The PDK used here is IHP SG13G2 with a modified .lib file: the timing, capacitance and power values were changed, while the .lef, .gds and wire RC files are unchanged. All results below are for the modified .lib, and differ from what the original PDK gives.

**src/rtl/input_debouncer_pkg.sv**
```systemverilog
// Shared types and constants for the input debouncer: channel FSM states and synchroniser depth.
package input_debouncer_pkg;

  typedef enum logic {
    IDLE     = 1'b0,
    COUNTING = 1'b1
  } db_state_t;

  localparam int SYNC_STAGES = 2;

endpackage

```
**src/rtl/debounce_channel.sv**
```systemverilog
// One debounce channel: 2-flop synchroniser, IDLE/COUNTING FSM with stability counter,
// registered rise/fall pulses and, with DEBOUNCE_TOGGLE_EN, a push-on/push-off toggle.
module debounce_channel
  import input_debouncer_pkg::*;
#(
  parameter int STABLE_CYCLES = 4,
  parameter int CNT_BITS      = $clog2(STABLE_CYCLES + 1)
) (
  input  logic clk,
  input  logic reset,
  input  logic pin_in,
  output logic level_out,
  output logic rise_out,
  output logic fall_out,
  output logic busy_out
`ifdef DEBOUNCE_TOGGLE_EN
  ,
  output logic toggle_out
`endif
);

  localparam logic [CNT_BITS-1:0] CNT_MAX = CNT_BITS'(STABLE_CYCLES - 1);
  localparam logic [CNT_BITS-1:0] CNT_ONE = CNT_BITS'(1);

  logic [SYNC_STAGES-1:0] sync_q, sync_d;
  db_state_t              state_q, state_d;
  logic [CNT_BITS-1:0]    cnt_q, cnt_d;
  logic                   level_q, level_d;
  logic                   rise_q, rise_d;
  logic                   fall_q, fall_d;
  logic                   busy_q, busy_d;
  logic                   synced;
  logic                   accept;

  assign synced = sync_q[SYNC_STAGES-1];

  always_comb begin
    sync_d  = {sync_q[SYNC_STAGES-2:0], pin_in};
    state_d = state_q;
    cnt_d   = cnt_q;
    accept  = 1'b0;
    case (state_q)
      IDLE: begin
        cnt_d = '0;
        if (synced != level_q) begin
          // A one-cycle threshold accepts on the first mismatch without counting.
          if (STABLE_CYCLES == 1) begin
            accept = 1'b1;
          end else begin
            cnt_d   = CNT_ONE;
            state_d = COUNTING;
          end
        end
      end
      COUNTING: begin
        if (synced == level_q) begin
          cnt_d   = '0;
          state_d = IDLE;
        end else if (cnt_q == CNT_MAX) begin
          accept  = 1'b1;
          cnt_d   = '0;
          state_d = IDLE;
        end else begin
          cnt_d = cnt_q + CNT_ONE;
        end
      end
      default: begin
        cnt_d   = '0;
        state_d = IDLE;
      end
    endcase
    level_d = accept ? synced : level_q;
    rise_d  = accept & synced;
    fall_d  = accept & ~synced;
    busy_d  = (state_d == COUNTING);
  end

  always_ff @(posedge clk) begin
    if (reset) begin
      sync_q  <= '0;
      state_q <= IDLE;
      cnt_q   <= '0;
      level_q <= 1'b0;
      rise_q  <= 1'b0;
      fall_q  <= 1'b0;
      busy_q  <= 1'b0;
    end else begin
      sync_q  <= sync_d;
      state_q <= state_d;
      cnt_q   <= cnt_d;
      level_q <= level_d;
      rise_q  <= rise_d;
      fall_q  <= fall_d;
      busy_q  <= busy_d;
    end
  end

  assign level_out = level_q;
  assign rise_out  = rise_q;
  assign fall_out  = fall_q;
  assign busy_out  = busy_q;

`ifdef DEBOUNCE_TOGGLE_EN
  logic toggle_q, toggle_d;

  // Flips one cycle after each accepted press.
  always_comb toggle_d = toggle_q ^ rise_q;

  always_ff @(posedge clk) begin
    if (reset) toggle_q <= 1'b0;
    else       toggle_q <= toggle_d;
  end

  assign toggle_out = toggle_q;
`endif

endmodule

```
**src/rtl/input_debouncer.sv**
```systemverilog
// Multi-channel pushbutton/switch conditioner: WIDTH independent debounce channels.
// Optional DEBOUNCE_TOGGLE_EN adds a per-channel push-on/push-off toggle_out port.
module input_debouncer
  import input_debouncer_pkg::*;
#(
  parameter int WIDTH         = 8,
  parameter int STABLE_CYCLES = 4
) (
  input  logic             clk,
  input  logic             reset,
  input  logic [WIDTH-1:0] pin_in,
  output logic [WIDTH-1:0] level_out,
  output logic [WIDTH-1:0] rise_out,
  output logic [WIDTH-1:0] fall_out,
  output logic             busy_out
`ifdef DEBOUNCE_TOGGLE_EN
  ,
  output logic [WIDTH-1:0] toggle_out
`endif
);

  localparam int CNT_BITS = $clog2(STABLE_CYCLES + 1);

  logic [WIDTH-1:0] busy_vec;

  for (genvar gi = 0; gi < WIDTH; gi++) begin : g_chan
    debounce_channel #(
      .STABLE_CYCLES(STABLE_CYCLES),
      .CNT_BITS     (CNT_BITS)
    ) u_chan (
      .clk       (clk),
      .reset     (reset),
      .pin_in    (pin_in[gi]),
      .level_out (level_out[gi]),
      .rise_out  (rise_out[gi]),
      .fall_out  (fall_out[gi]),
      .busy_out  (busy_vec[gi])
`ifdef DEBOUNCE_TOGGLE_EN
      ,
      .toggle_out(toggle_out[gi])
`endif
    );
  end

  assign busy_out = |busy_vec;

endmodule

```
**config.mk**
```make
export PLATFORM = ihp-sg13g2
export DESIGN_NAME = input_debouncer
export DESIGN_NICKNAME = d
export VERILOG_FILES = /design/src/rtl/input_debouncer_pkg.sv /design/src/rtl/debounce_channel.sv /design/src/rtl/input_debouncer.sv
export SDC_FILE = /design/constraint.sdc
export NUM_CORES = 1
export LEC_CHECK = 0
export BUFFER_PORTS_ARGS = -buffer_cell sg13g2_buf_2
export CORE_AREA = 17 17 108 120
export DETAILED_ROUTE_END_ITERATION = 7
export DIE_AREA = 0 0 125 137
export LIB_FILES = /design/modified/sg13g2_stdcell_typ_1p20V_25C.lib
export PLACE_DENSITY_LB_ADDON = 0.2
export SLEW_MARGIN = 20
export SYNTH_ARGS = -nofsm -noshare
export SYNTH_HDL_FRONTEND = slang
export SYNTH_SLANG_ARGS = --single-unit
```
**constraint.sdc**
```tcl
create_clock -name clk -period 1.6 [get_ports clk]
set_clock_uncertainty 0.1 [all_clocks]
set_input_delay 0.16 -clock clk [delete_from_list [all_inputs] [get_ports clk]]
set_output_delay 0.16 -clock clk [all_outputs]
set_load 0.01 [all_outputs]
```
**ihp-sg13g2_excerpts/config.mk**
```make
# Some lines of ihp-sg13g2/config.mk
# The design's config.mk overrides what is set with ?=.
export DONT_USE_CELLS += \
sg13g2_lgcp_1 \
sg13g2_sighold \
sg13g2_slgcp_1 \
sg13g2_dfrbp_2
export MIN_ROUTING_LAYER    ?= Metal2
export MAX_ROUTING_LAYER    ?= Metal5
```
**ihp-sg13g2_excerpts/tech.lef**
```lef
# Some lines of ihp-sg13g2/lef/sg13g2_tech.lef
LAYER Metal2
  TYPE ROUTING ;
  DIRECTION VERTICAL ;
  PITCH 0.48 ;
  WIDTH 0.20 ;
END Metal2
LAYER Metal3
  TYPE ROUTING ;
  DIRECTION HORIZONTAL ;
  PITCH 0.42 ;
  WIDTH 0.20 ;
END Metal3
LAYER Metal4
  TYPE ROUTING ;
  DIRECTION VERTICAL ;
  PITCH 0.48 ;
  WIDTH 0.20 ;
END Metal4
LAYER Metal5
  TYPE ROUTING ;
  DIRECTION HORIZONTAL ;
  PITCH 0.42 ;
  WIDTH 0.20 ;
END Metal5
# Some lines of ihp-sg13g2/lef/sg13g2_stdcell.lef
SITE CoreSite
  CLASS CORE ;
  SIZE 0.48 BY 3.78 ;
END CoreSite
```
**ihp-sg13g2_excerpts/setRC.tcl**
```tcl
# Some lines of ihp-sg13g2/setRC.tcl
# Resistance in kohm and capacitance in pF, per um of wire. Final timing uses extracted values instead.
set_layer_rc -layer Metal2 -resistance 2.53519E-03 -capacitance 1.69121E-04
set_layer_rc -layer Metal3 -resistance 1.54329E-03 -capacitance 1.82832E-04
set_layer_rc -layer Metal4 -resistance 6.31424E-04 -capacitance 1.66454E-04
set_layer_rc -layer Metal5 -resistance 6.84051E-04 -capacitance 8.57431E-05
set_wire_rc -signal -resistance 2.07259E-03 -capacitance 1.73072E-04
set_wire_rc -clock -resistance 2.48603E-03 -capacitance 1.44812E-04
```
**ihp-sg13g2_excerpts/modified/cells.lib**
```liberty
/* Modified .lib (not the original IHP SG13G2 values) */
/* Excerpt of the modified library that the flow read. It holds, for a selection of cell families,
   the type with the most total area after synthesis of run 1. It also covers part of the worst
   setup path after synthesis of run 1. Some of that path's arcs have their delay table, with only
   the index points near the path's slews and loads. Of an arc's conditions, only those that set its
   delay on the path are kept. Further tables are examples, with their first few index points only.
   Other cells, attributes and tables are omitted. */
/* /design/modified/sg13g2_stdcell_typ_1p20V_25C.lib (modified) */
library (sg13g2_stdcell_typ_1p20V_25C) {
  delay_model : table_lookup;
  capacitive_load_unit (1,pf);
  leakage_power_unit : "1pW";
  time_unit : "1ns";
  voltage_unit : "1V";
  nom_voltage : 1.2;
  power_lut_template (POWER_7x7ds1) {
    variable_1 : input_transition_time;
    variable_2 : total_output_net_capacitance;
  }
  lu_table_template (TIMING_DELAY_7x7ds1) {
    variable_1 : input_net_transition;
    variable_2 : total_output_net_capacitance;
  }
  power_lut_template (passive_POWER_7x1ds1) {
    variable_1 : input_transition_time;
  }
  cell (sg13g2_a21oi_1) {
    area : 9.072;
    cell_leakage_power : 154.544;
    pin (Y) {
      direction : "output";
      function : "!((A1*A2)+B1)";
      max_capacitance : 0.3;
      timing () {
        related_pin : "A1";
        timing_sense : negative_unate;
        timing_type : combinational;
        cell_rise (TIMING_DELAY_7x7ds1) {
          index_1 ("0.0186, 0.0966, 0.174");
          index_2 ("0.001, 0.0234");
          values ( \
            "0.0572304, 0.218018", \
            "0.0886303, 0.257618", \
            "0.105819, 0.290911" \
          );
        }
      }
    }
    pin (A1) {
      direction : "input";
      capacitance : 0.00331531;
    }
    pin (A2) {
      direction : "input";
      capacitance : 0.00335444;
    }
    pin (B1) {
      direction : "input";
      capacitance : 0.00316612;
    }
  }
  cell (sg13g2_and3_1) {
    area : 12.7008;
    cell_leakage_power : 354.922;
    pin (X) {
      direction : "output";
      function : "(A*B*C)";
      max_capacitance : 0.3;
      timing () {
        related_pin : "A";
        timing_sense : positive_unate;
        timing_type : combinational;
        cell_rise (TIMING_DELAY_7x7ds1) {
          index_1 ("0.0186, 0.0966, 0.174");
          index_2 ("0.001, 0.0234");
          values ( \
            "0.119568, 0.220126", \
            "0.161861, 0.263098", \
            "0.192649, 0.295928" \
          );
        }
      }
      internal_power () {
        related_pin : "C";
        rise_power (POWER_7x7ds1) {
          index_1 ("0.0186, 0.0966");
          index_2 ("0.001, 0.0234");
          values ( \
            "0.00828307, 0.00857933", \
            "0.00810384, 0.00840172" \
          );
        }
      }
    }
    pin (A) {
      direction : "input";
      capacitance : 0.00251036;
    }
    pin (B) {
      direction : "input";
      capacitance : 0.00248927;
    }
    pin (C) {
      direction : "input";
      capacitance : 0.00249726;
    }
  }
  cell (sg13g2_buf_1) {
    area : 7.2576;
    cell_leakage_power : 211.809;
    pin (X) {
      direction : "output";
      function : "A";
      max_capacitance : 0.3;
      timing () {
        related_pin : "A";
        timing_sense : positive_unate;
        timing_type : combinational;
        cell_rise (TIMING_DELAY_7x7ds1) {
          index_1 ("0.0186, 0.0966, 0.174");
          index_2 ("0.001, 0.0234");
          values ( \
            "0.0611321, 0.141837", \
            "0.102058, 0.18355", \
            "0.127659, 0.210058" \
          );
        }
      }
    }
    pin (A) {
      direction : "input";
      capacitance : 0.00219549;
    }
  }
  cell (sg13g2_dfrbpq_1) {
    area : 48.9888;
    cell_leakage_power : 821.931;
    pin (Q) {
      direction : "output";
      function : "IQ";
      max_capacitance : 0.3;
      timing () {
        related_pin : "CLK";
        timing_sense : non_unate;
        timing_type : rising_edge;
        cell_rise (TIMING_DELAY_7x7ds1) {
          index_1 ("0.0186, 0.0966, 0.174");
          index_2 ("0.001, 0.0234, 0.039");
          values ( \
            "0.15006, 0.212694, 0.254277", \
            "0.186128, 0.249314, 0.291009", \
            "0.21077, 0.27384, 0.315524" \
          );
        }
      }
    }
    pin (CLK) {
      direction : "input";
      capacitance : 0.00282507;
      internal_power () {
        rise_power (passive_POWER_7x1ds1) {
          index_1 ("0.0186, 0.0966");
          values ( \
            "0.0113782, 0.0109803" \
          );
        }
      }
    }
    pin (D) {
      direction : "input";
      capacitance : 0.00144801;
    }
    pin (RESET_B) {
      direction : "input";
      capacitance : 0.00518839;
    }
    ff (IQ,IQN) {
      clear : "RESET_B'";
      clocked_on : "CLK";
      next_state : "D";
    }
  }
  cell (sg13g2_inv_4) {
    area : 10.8864;
    cell_leakage_power : 738.038;
    pin (Y) {
      direction : "output";
      function : "!(A)";
      max_capacitance : 1.2;
      timing () {
        related_pin : "A";
        timing_sense : negative_unate;
        timing_type : combinational;
        cell_rise (TIMING_DELAY_7x7ds1) {
          index_1 ("0.0186, 0.0966");
          index_2 ("0.001, 0.0936, 0.156");
          values ( \
            "0.0208875, 0.105512, 0.15977", \
            "0.0388325, 0.15853, 0.214888" \
          );
        }
      }
    }
    pin (A) {
      direction : "input";
      capacitance : 0.0107723;
    }
  }
  cell (sg13g2_mux2_1) {
    area : 18.144;
    cell_leakage_power : 571.506;
    pin (X) {
      direction : "output";
      function : "(!S*A0)+(S*A1)";
      max_capacitance : 0.3;
      timing () {
        related_pin : "S";
        timing_sense : negative_unate;
        timing_type : combinational;
        when : "(A0 * !A1)";
        cell_rise (TIMING_DELAY_7x7ds1) {
          index_1 ("0.174, 0.3294");
          index_2 ("0.001, 0.0234");
          values ( \
            "0.308623, 0.434785", \
            "0.362122, 0.488401" \
          );
        }
      }
    }
    pin (A0) {
      direction : "input";
      capacitance : 0.00311422;
    }
    pin (A1) {
      direction : "input";
      capacitance : 0.00323076;
    }
    pin (S) {
      direction : "input";
      capacitance : 0.00565635;
    }
  }
  cell (sg13g2_nand2b_1) {
    area : 9.072;
    cell_leakage_power : 209.647;
    pin (Y) {
      direction : "output";
      function : "!(!A_N*B)";
      max_capacitance : 0.3;
    }
    pin (A_N) {
      direction : "input";
      capacitance : 0.00284757;
    }
    pin (B) {
      direction : "input";
      capacitance : 0.00384222;
    }
  }
  cell (sg13g2_nand4_1) {
    area : 10.8864;
    pin (Y) {
      direction : "output";
      function : "!(A*B*C*D)";
      max_capacitance : 0.3;
      timing () {
        related_pin : "D";
        timing_sense : negative_unate;
        timing_type : combinational;
        cell_fall (TIMING_DELAY_7x7ds1) {
          index_1 ("0.0186, 0.0966");
          index_2 ("0.001, 0.0234");
          values ( \
            "0.0970589, 0.305241", \
            "0.127289, 0.339282" \
          );
        }
      }
    }
    pin (A) {
      direction : "input";
      capacitance : 0.00364621;
    }
    pin (B) {
      direction : "input";
      capacitance : 0.00382313;
    }
    pin (C) {
      direction : "input";
      capacitance : 0.00384692;
    }
    pin (D) {
      direction : "input";
      capacitance : 0.00380916;
    }
  }
  cell (sg13g2_nor2b_1) {
    area : 9.072;
    cell_leakage_power : 179.756;
    pin (Y) {
      direction : "output";
      function : "!(A+!B_N)";
      max_capacitance : 0.3;
      timing () {
        related_pin : "A";
        timing_sense : negative_unate;
        timing_type : combinational;
        cell_rise (TIMING_DELAY_7x7ds1) {
          index_1 ("0.0186, 0.0966, 0.174");
          index_2 ("0.001, 0.0234");
          values ( \
            "0.0558088, 0.265579", \
            "0.0920415, 0.321309", \
            "0.111574, 0.374147" \
          );
        }
      }
      internal_power () {
        related_pin : "B_N";
        rise_power (POWER_7x7ds1) {
          index_1 ("0.0186, 0.0966, 0.174");
          index_2 ("0.001, 0.0234, 0.039");
          values ( \
            "0.00506437, 0.00525851, 0.00524465", \
            "0.00494873, 0.00519723, 0.00530597", \
            "0.00491002, 0.00513827, 0.00514619" \
          );
        }
      }
    }
    pin (A) {
      direction : "input";
      capacitance : 0.00277731;
    }
    pin (B_N) {
      direction : "input";
      capacitance : 0.00215263;
    }
  }
  cell (sg13g2_tiehi) {
    area : 7.2576;
    cell_leakage_power : 150.972;
    pin (L_HI) {
      direction : "output";
      function : "1";
    }
  }
  cell (sg13g2_xor2_1) {
    area : 14.5152;
    cell_leakage_power : 462.043;
    pin (X) {
      direction : "output";
      function : "(A^B)";
      max_capacitance : 0.3;
      timing () {
        related_pin : "A";
        timing_sense : non_unate;
        timing_type : combinational;
        cell_rise (TIMING_DELAY_7x7ds1) {
          index_1 ("0.0186, 0.0966, 0.174");
          index_2 ("0.001, 0.0234");
          values ( \
            "0.0599007, 0.19448", \
            "0.0890864, 0.228242", \
            "0.106947, 0.256663" \
          );
        }
      }
    }
    pin (A) {
      direction : "input";
      capacitance : 0.00718159;
    }
    pin (B) {
      direction : "input";
      capacitance : 0.00641951;
    }
  }
}
```
(results with the modified .lib)
# [After elaboration in Yosys (flattened, before gate mapping)]
# Cells that the tools add are included.
[op_classes] n_addsub=8 n_mul=0 div=0 order_cmp=0 n_eq_ne=24 shift=0 muxes=88 bitwise=32 reduce_logical=1
[op_table] cell="$mux 1" n=56
[op_table] cell="$mux 3" n=16
[op_table] cell="$pmux 3 s2" n=8
[op_table] cell="$add 3x1->3 const B" n=8
[op_table] cell="$eq 3x2->1 const B" n=8
[op_table] cell="$and 1x1->1" n=16
[op_table] cell="$not 1->1" n=16
[op_table] cell="$pmux 1 s2" n=8
[op_table] cell="$eq 1x1->1" n=8
[op_table] cell="$ne 1x1->1" n=8
[op_table] cell="$reduce_or 8->1" n=1
[totals] regBits=72 latchBits=0 ramBits=0 romBits=0 input_bits=10 output_inout_bits=25 wordCells=201 n_memories=0

# [Depth between registers and ports, before layout]
# Gate-level depths: netlist of run 1.
[depth] ltp_word=5 ltp_mapped=4

# [By module]
# Synthesis of run 1 repeated with hierarchy kept, for this count alone.
[unflattened] cells_unflattened=227 area_unflattened_um2=5189.2
[modules_own_cells] mod="debounce_channel" n_inst=8 cells_each=28 area_each_um2=642.3
[modules_own_cells] mod="input_debouncer" n_inst=1 cells_each=3 area_each_um2=50.8

# [Least setup slack after synthesis of run 1]
# Ideal clock, no wire load.
[synth_path] path_kind="register to register" start="register g_chan[2].u_chan.state_q" end="register g_chan[2].u_chan.level_q" setup_ns=0.121 t_arrival_ns=0.739 slack_ns=0.640 stages_incl_launch_ff=3 n_path_buf=0 synth_period_minus_slack_ns=0.960 path_cell_list="dfrbpq_1 nand4_1 mux2_1"
[synth_between] elab_chain_cells=1
[synth_rtl] element="from (decl)" line_no="debounce_channel.sv:26" source="db_state_t state_q, state_d;"
[synth_rtl] element="from (signal assigned)" line_no="debounce_channel.sv:89" source="state_q <= state_d;"
[synth_rtl] element="$mux 1" line_no="debounce_channel.sv:42" source="case (state_q)"
[synth_rtl] element="to (signal assigned)" line_no="debounce_channel.sv:91" source="level_q <= level_d;"
[synth_rtl] element="to (decl)" line_no="debounce_channel.sv:28" source="logic level_q, level_d;"
# Every way passes these cells.
# A chain may end at the register's enable or synchronous reset.

# [The excerpt's cells in the synthesized netlist of run 1]
[synth_cell_usage] cell_type="dfrbpq_1" n=72 total_area_um2=3527.2
[synth_cell_usage] cell_type="nor2b_1" n=32 total_area_um2=290.3
[synth_cell_usage] cell_type="and3_1" n=16 total_area_um2=203.2
[synth_cell_usage] cell_type="buf_1" n=24 total_area_um2=174.2
[synth_cell_usage] cell_type="a21oi_1" n=16 total_area_um2=145.2
[synth_cell_usage] cell_type="mux2_1" n=8 total_area_um2=145.2
[synth_cell_usage] cell_type="nand2b_1" n=16 total_area_um2=145.2
[synth_cell_usage] cell_type="xor2_1" n=8 total_area_um2=116.1
[synth_cell_usage] cell_type="inv_4" n=8 total_area_um2=87.1
[synth_cell_usage] cell_type="nand4_1" n=8 total_area_um2=87.1
[synth_cell_usage] cell_type="tiehi" n=1 total_area_um2=7.3
[synth_cell_usage] cell_type="types not in the excerpt (7)" n=42 total_area_um2=437.3
[synth_cell_usage] cell_type="all cells" n=251 total_area_um2=5365.2

# [Cell delays on the worst setup path before layout of run 1]
# Ideal clock, no wire load.
[synth_path_start] path_kind="register to register" launch_clock_arrival_ns=0.0000
[synth_arcs] cell_type="dfrbpq_1" pins="CLK to Q" edges="rise to rise" input_slew_ns=0.0000 fanout=5 output_load_pF=0.0152 cell_delay_ns=0.1810
[synth_arcs] cell_type="nand4_1" pins="D to Y" edges="rise to fall" input_slew_ns=0.0687 fanout=4 output_load_pF=0.0134 cell_delay_ns=0.2333
[synth_arcs] cell_type="mux2_1" pins="S to X" edges="fall to rise" input_slew_ns=0.2146 fanout=1 output_load_pF=0.0014 cell_delay_ns=0.3251
[synth_capture] t_arrival_ns=0.7393 t_required_ns=1.3789 slack_ns=0.6396

(results with the modified .lib)
==> load_flow_metrics.sql, run 1 <==
INSERT INTO impl_metrics (metric_group, metric, value, unit) VALUES
('run_status', 'run_status', 'finished with violations', ''),
('run_status', 'violated_checks', 'fanout limit', ''),
('final_layout', 'finalNonFillerCells', '372', ''),
('setup_path', 'critical_path.reg2reg.startpoint', 'g_chan[6].u_chan.state_q', ''),
('job', 'drv.max_cap_violation_count', '0', ''),
('drt', 'drt_first_pass_iters', '4', ''),
('floorplanning', 'die_h', '137', 'um'),
('drt', 'drt-vias-per-instance', '5.04', ''),
('power', 'power_per_cell_area', '544', 'nW/um^2'),
('final_layout', 'multi_input_area', '1520', 'sq um'),
('floorplanning', 'rows', '26', ''),
('cts', 'clock-root-buffer', 'sg13g2_buf_4', ''),
('final_layout', 'drive_above_1_share', '16.7', '%'),
('sta', 'report.final.setup_viol', '0', ''),
('cts', 'tritoncts_num_sinks', '72', ''),
('setup_path', 'required', '1340', 'ps'),
('worst_hold_path', 'timing.hold.worst_endpoint', 'g_chan[4].u_chan.sync_q[1]', ''),
('power', 'report.power.total', '3610', 'uW'),
('floorplanning', 'die_width', '125', 'um'),
('cts', 'tritoncts', 'done', ''),
('sta', 'slew_viol_final', '0', ''),
('synthesis', 'synth.ff_latch_count', '72', ''),
('synthesis', 'cell_type_contributing_the_most_total_cell_area_after_synthesis', 'sg13g2_dfrbpq_1', ''),
('final_layout', 'num-fill-cells', '395', ''),
('worst_hold_path', 'path_class_of_the_lowest_slack_min_delay_path', 'in -> reg', ''),
('drt', 'routed-via-count', '1876', ''),
('setup_path', 'max_stage_delay_cell_worst_path', 'sg13g2_nor4_2', ''),
('setup_path', 'timing.critical_path.buf_inv', '1', ''),
('final_layout', 'final-seq-area', '3530', 'sq um'),
('grt', 'antenna_found_initial', '0', ''),
('placement', 'weighted_congestion_reported_at_the_end_of_routability_driven_placement', '0.507', ''),
('placement', 'dp_hpwl', '5310', 'um'),
('setup_path', 'endpoint_kind', 'primary output', ''),
('sta', 'final-hold-violation-count', '0', ''),
('drt', 'post_drt_wl_per_cell', '19.7', 'um'),
('setup_path', 'ff2ff_path_depth', '2', ''),
('sta', 'max_fanout_violation_count', '1', ''),
('synthesis', 'synth.top_cell.area_share', '65.7', '%'),
('synthesis', 'synth.avg_cell_area', '21.4', 'sq um'),
('final_layout', 'finish.net_count', '376', ''),
('floorplanning', 'num_tap_cells', '0', ''),
('cts', 'cts_max_path_buffers', '2', ''),
('sta', 'max_clock_freq', '688', 'MHz'),
('sta', 'post_route_hold_slack', '17.4', 'ps'),
('setup_path', 'path_delay_family', 'simple AND/OR/NAND/NOR gates', ''),
('sta', 'timing_worst_slew_pin_value', '316', 'ps'),
('cts', 'postCtsSetupRepairBufs', '0', ''),
('setup_path', 'r2r_slack', '460', 'ps'),
('drt', 'drt_iter0_drc', '65', ''),
('cts', 'tritoncts.num_buffers', '17', ''),
('setup_path', 'worstSetupPathType', 'reg -> out', ''),
('power', 'leakage_dissipation', '0.403', 'uW'),
('sta', 'rsz_0062_raised_after_global_routing', 'false', ''),
('cts', 'htree_num_levels', '4', ''),
('worst_hold_path', 'timing.hold.worst_path_depth', '3', ''),
('floorplanning', 'core_ar', '8920', 'sq um'),
('synthesis', 'yosys.cell_types.count', '18', ''),
('power', 'irDropWorstVdd', '2.95', 'mV'),
('synthesis', 'post_synth_main_area_contributors', 'sg13g2_dfrbpq_1 66%, sg13g2_nor2b_1 5.4%, sg13g2_and3_1 3.8%', ''),
('grt', 'grt_overflow', '0', ''),
('grt', 'grt_first_pass_wirelength', '11800', 'um'),
('floorplanning', 'floorplan.initialDensity', '60.2', '%'),
('synthesis', 'synthesis.area', '5370', 'sq um'),
('setup_path', 'capture_instance_of_the_worst_register_to_register_path', 'g_chan[6].u_chan.level_out', ''),
('grt', 'grt_util_all_layers', '6.29', '%'),
('floorplanning', 'floorplan.die_area', '17100', 'sq um'),
('sta', 'worst_slew_margin_rel', '87.4', '%'),
('grt', 'maximum_number_of_pins_on_one_net_before_global_route_repair', '17', ''),
('placement', 'port_buffers', '34', ''),
('sta', 'final.setup.tns', '0', 'ps'),
('worst_hold_path', 'worstHoldStart', 'reset', '');
==> cell usage after synthesis <==
cell	count
sg13g2_xor2_1	8
sg13g2_dfrbpq_1	72
sg13g2_a221oi_1	8
sg13g2_buf_1	24
sg13g2_nand2b_1	16
sg13g2_buf_2	5
sg13g2_nand4_1	8
sg13g2_a21oi_1	16
sg13g2_and3_1	16
sg13g2_inv_4	8
sg13g2_mux2_1	8
sg13g2_tiehi	1
sg13g2_nand2_1	1
sg13g2_and2_1	8
sg13g2_nor3_1	16
sg13g2_buf_4	2
sg13g2_nor2b_1	32
sg13g2_nor4_1	2
==> worst max path at each step <==
| stage | startpoint | end | slack (ps) |
|---|---|---|---|
| 4_1_cts | g_chan[3].u_chan.state_q | busy_out | 30 |
| 2_1_floorplan | g_chan[2].u_chan.state_q | g_chan[2].u_chan.level_out | 640 |
| 3_5_place_dp | reset | g_chan[5].u_chan.cnt_q[2] | 410 |
| 5_1_grt | g_chan[6].u_chan.state_q | busy_out | 70 |
| 3_3_place_gp | g_chan[6].u_chan.state_q | busy_out | 470 |
| 6_report | g_chan[3].u_chan.state_q | busy_out | 150 |
==> kinds of logic after synthesis <==
logic type | count (synthesis) | synth area share (%)
flip-flops | 72 | 65.7
XOR/XNOR | 8 | 2.16
AND/OR/NAND/NOR | 99 | 18.1
buffers and inverters | 39 | 6.26
other | 1 | 0.135
multiplexers | 8 | 2.71
AO/OA/AOI/OAI | 24 | 4.87
==> registers in the layout, summed over array words and instances (netlist names) <==
signal / flops
g_chan.u_chan.cnt_q: 24
g_chan.u_chan.fall_out: 8
g_chan.u_chan.rise_out: 8
g_chan.u_chan.sync_q: 16
g_chan.u_chan.state_q: 8
g_chan.u_chan.level_out: 8
==> repair_timing <==
action | in CTS | in global routing
endpoints found under the hold margin | 8 | 0
hold buffers | 9 | 0
endpoints found under the setup margin | 0 | 1
resized for setup | 0 | 2
==> worst min-delay path, cell delays in order <==
cell and delay [ps]:
sg13g2_buf_2 110, sg13g2_buf_1 150, sg13g2_nor2b_1 70
==> power breakdown <==
group	switching [uW]	total, uW	internal, uW
clock	474	973	499
combinational	52.0	91.5	39.4
sequential	14.1	2540	2530
==> metrics by stage <==
step	cell area (sq um)	worst slack [ps]	utilization (%)
2_1_floorplan	5880	640	-
6_report	6640	148	74.5
3_3_place_gp	6040	468	67.7
4_1_cts	6620	25.2	74.2
5_1_grt	6640	66.4	74.5
3_5_place_dp	6040	410	67.7
==> area by class of cell <==
cell class,instances,share of cell area (%)
clock buffers,17,5.90
flip-flops and latches,72,53.1
repair buffers,56,8.31
clock inverters,8,0.656
inverters,8,1.31
tie cells,72,7.87
multi-input cells,139,22.8
==> routing by layer <==
layer | global-route usage (%) | routed length, um | up-vias
Metal5 | 0 | 0 | -
Metal1 | - | - | 1057
Metal4 | 0 | 75 | 0
Metal3 | 9.02 | 2840 | 21
Metal2 | 17.1 | 4400 | 798
Power figures use the tool's default switching activity.
==> run 2, diff against run 1 <==
--- a/config.mk
+++ b/config.mk
@@ -11,6 +11,7 @@
 export DIE_AREA = 0 0 125 137
 export LIB_FILES = /design/modified/sg13g2_stdcell_typ_1p20V_25C.lib
 export PLACE_DENSITY_LB_ADDON = 0.2
+export RECOVER_POWER = 25
 export SLEW_MARGIN = 20
 export SYNTH_ARGS = -nofsm -noshare
 export SYNTH_HDL_FRONTEND = slang
(results with the modified .lib)
==> load_flow_metrics.sql, run 2 (same netlist as run 1, synthesis figures left out) <==
INSERT INTO impl_metrics (metric_group, metric, value, unit) VALUES
('run_status', 'run_status', 'finished with violations', ''),
('run_status', 'violated_checks', 'fanout limit', ''),
('sta', 'final.setup.tns', '0', 'ps'),
('sta', 'report.final.setup_viol', '0', ''),
('final_layout', 'antennaDiodeCount', '0', ''),
('grt', 'grt_first_pass_wirelength', '11800', 'um'),
('setup_path', 'timing.critical_path.arrival', '1190', 'ps'),
('floorplanning', 'core_ar', '8920', 'sq um'),
('sta', 'timing.final.crit_share', '90.8', '%'),
('final_layout', 'num-fill-cells', '396', ''),
('floorplanning', 'die_width', '125', 'um'),
('drt', 'antenna_left', '0', ''),
('drt', 'drt_first_pass_iters', '6', ''),
('final_layout', 'registers_with_the_most_flip_flops', 'g_chan.u_chan.cnt_q: 24 flops, g_chan.u_chan.sync_q: 16 flops', ''),
('sta', 'max_fanout_violation_count', '1', ''),
('setup_path', 'cp_max_fo', '5', ''),
('worst_hold_path', 'timing.hold.worst_path_depth', '3', ''),
('sta', 'timing_worst_slew_pin_value', '321', 'ps'),
('sta', 'rsz_0062_raised_after_global_routing', 'false', ''),
('drt', 'post_drt_wl_per_cell', '19.7', 'um'),
('cts', 'clock-root-buffer', 'sg13g2_buf_4', ''),
('cts', 'postCtsSetupRepairBufs', '0', ''),
('power', 'leakage_dissipation', '0.403', 'uW'),
('cts', 'cts_max_path_buffers', '2', ''),
('grt', 'grt_util_all_layers', '6.29', '%'),
('power', 'irDropWorstVdd', '2.95', 'mV'),
('final_layout', 'multi_input_area', '1520', 'sq um'),
('floorplanning', 'rows', '26', ''),
('cts', 'tritoncts.num_buffers', '17', ''),
('drt', 'routed_wl', '7310', 'um'),
('drt', 'drt-vias-per-instance', '5.01', ''),
('setup_path', 'endpoint_kind', 'primary output', ''),
('placement', 'dp_hpwl', '5310', 'um'),
('placement', 'weighted_congestion_reported_at_the_end_of_routability_driven_placement', '0.507', ''),
('sta', 'max_clock_freq', '688', 'MHz'),
('final_layout', 'finish.net_count', '376', ''),
('drt', 'routed-via-count', '1864', ''),
('final_layout', 'layout_common_cells', '72 x sg13g2_dfrbpq_1, 72 x sg13g2_tiehi, 33 x sg13g2_buf_2', ''),
('sta', 'period_minus_slack', '1450', 'ps'),
('setup_path', 'ff2ff_path_depth', '2', ''),
('placement', 'port_buffers', '34', ''),
('drt', 'drc', '0', ''),
('grt', 'maximum_number_of_pins_on_one_net_before_global_route_repair', '17', ''),
('cts', 'cts.clk_slew.worst_paths', '40', 'ps'),
('sta', 'slew_viol_final', '0', ''),
('cts', 'tritoncts', 'done', ''),
('cts', 'tritoncts_num_sinks', '72', ''),
('worst_hold_path', 'path_class_of_the_lowest_slack_min_delay_path', 'in -> reg', ''),
('setup_path', 'required', '1340', 'ps'),
('final_layout', 'finalCoreUtilization', '74.4', '%'),
('power', 'power_per_cell_area', '544', 'nW/um^2'),
('setup_path', 'worstSetupPathType', 'reg -> out', ''),
('floorplanning', 'num_tap_cells', '0', ''),
('final_layout', 'final-seq-area', '3530', 'sq um'),
('final_layout', 'top_register', 'g_chan.u_chan.cnt_q', ''),
('floorplanning', 'floorplan.die_area', '17100', 'sq um'),
('grt', 'antenna_found_initial', '0', ''),
('job', 'drv.max_cap_violation_count', '0', ''),
('drt', 'drt_iter0_drc', '64', ''),
('floorplanning', 'die_h', '137', 'um'),
('cts', 'htree_num_levels', '4', ''),
('final_layout', 'drive_above_1_share', '16.1', '%'),
('sta', 'worst_slew_margin_rel', '87.2', '%'),
('final_layout', 'synthesis_to_finish_area_growth', '23.7', '%'),
('grt', 'via_count_of_the_first_global_routing_pass', '1917', ''),
('grt', 'grt_overflow', '0', ''),
('final_layout', 'largest_register_ff_count', '24', ''),
('floorplanning', 'design.portCount', '35', ''),
('floorplanning', 'floorplan.initialDensity', '60.2', '%'),
('setup_path', 'worst_setup_path_start_kind', 'flop', ''),
('sta', 'final-hold-violation-count', '0', ''),
('sta', 'post_route_hold_slack', '85.4', 'ps'),
('cts', 'worst_skew_late_latency', '420', 'ps');
==> run 2: cell types whose count changed in the layout (fill, tap and decap cells not counted) <==
cell / before / now
sg13g2_buf_1: 12 / 14
sg13g2_buf_2: 35 / 33
==> run 2: cell type report <==
| cell class | count | area share [%] |
|---|---|---|
| clock inverter | 8 | 0.656 |
| timing repair buffer | 56 | 8.26 |
| multi-input combinational | 139 | 22.9 |
| tie | 72 | 7.87 |
| inverter | 8 | 1.31 |
| clock buffer | 17 | 5.90 |
| sequential | 72 | 53.1 |
==> run 2: worst max-delay path: stages, from the launching register on <==
cell	delay [ps]
sg13g2_dfrbpq_1	220
sg13g2_nor4_2	290
sg13g2_nand2_1	130
sg13g2_buf_2	140
==> run 2: where the power goes <==
group          internal (uW)  switching, uW
combinational           39.1           52.0
sequential              2530           14.1
clock                    499            475
==> run 2: metal layers <==
metal | GRT usage [%] | vias to the layer above | wire, um
Metal3 | 9.02 | 15 | 2840
Metal4 | 0 | 0 | 49
Metal2 | 17.1 | 792 | 4420
Metal1 | - | 1057 | -
Metal5 | 0 | - | 0
==> run 2: metrics by stage <==
step	setup slack (ps)	total power, uW	std cells	instance area [sq um]
floorplan	640	2630	322	5880
global placement	468	2650	338	6040
detailed placement	410	2650	338	6040
CTS	25.2	3630	372	6620
global route	66.4	3740	372	6640
finish	147	3610	372	6640
==> run 2: worst paths after layout <==
kind                               from                         end  slack (ps)
max            g_chan[3].u_chan.state_q                    busy_out         150
min                               reset  g_chan[4].u_chan.sync_q[1]          90
max reg2reg    g_chan[6].u_chan.state_q  g_chan[6].u_chan.level_out         450
min reg2reg  g_chan[0].u_chan.sync_q[0]  g_chan[0].u_chan.sync_q[1]         190
==> run 2: timing repair <==
action | in CTS | in global routing
hold buffers | 9 | 0
endpoints found under the setup margin | 0 | 1
gates resized for setup | 0 | 2
endpoints found under the hold margin | 8 | 0
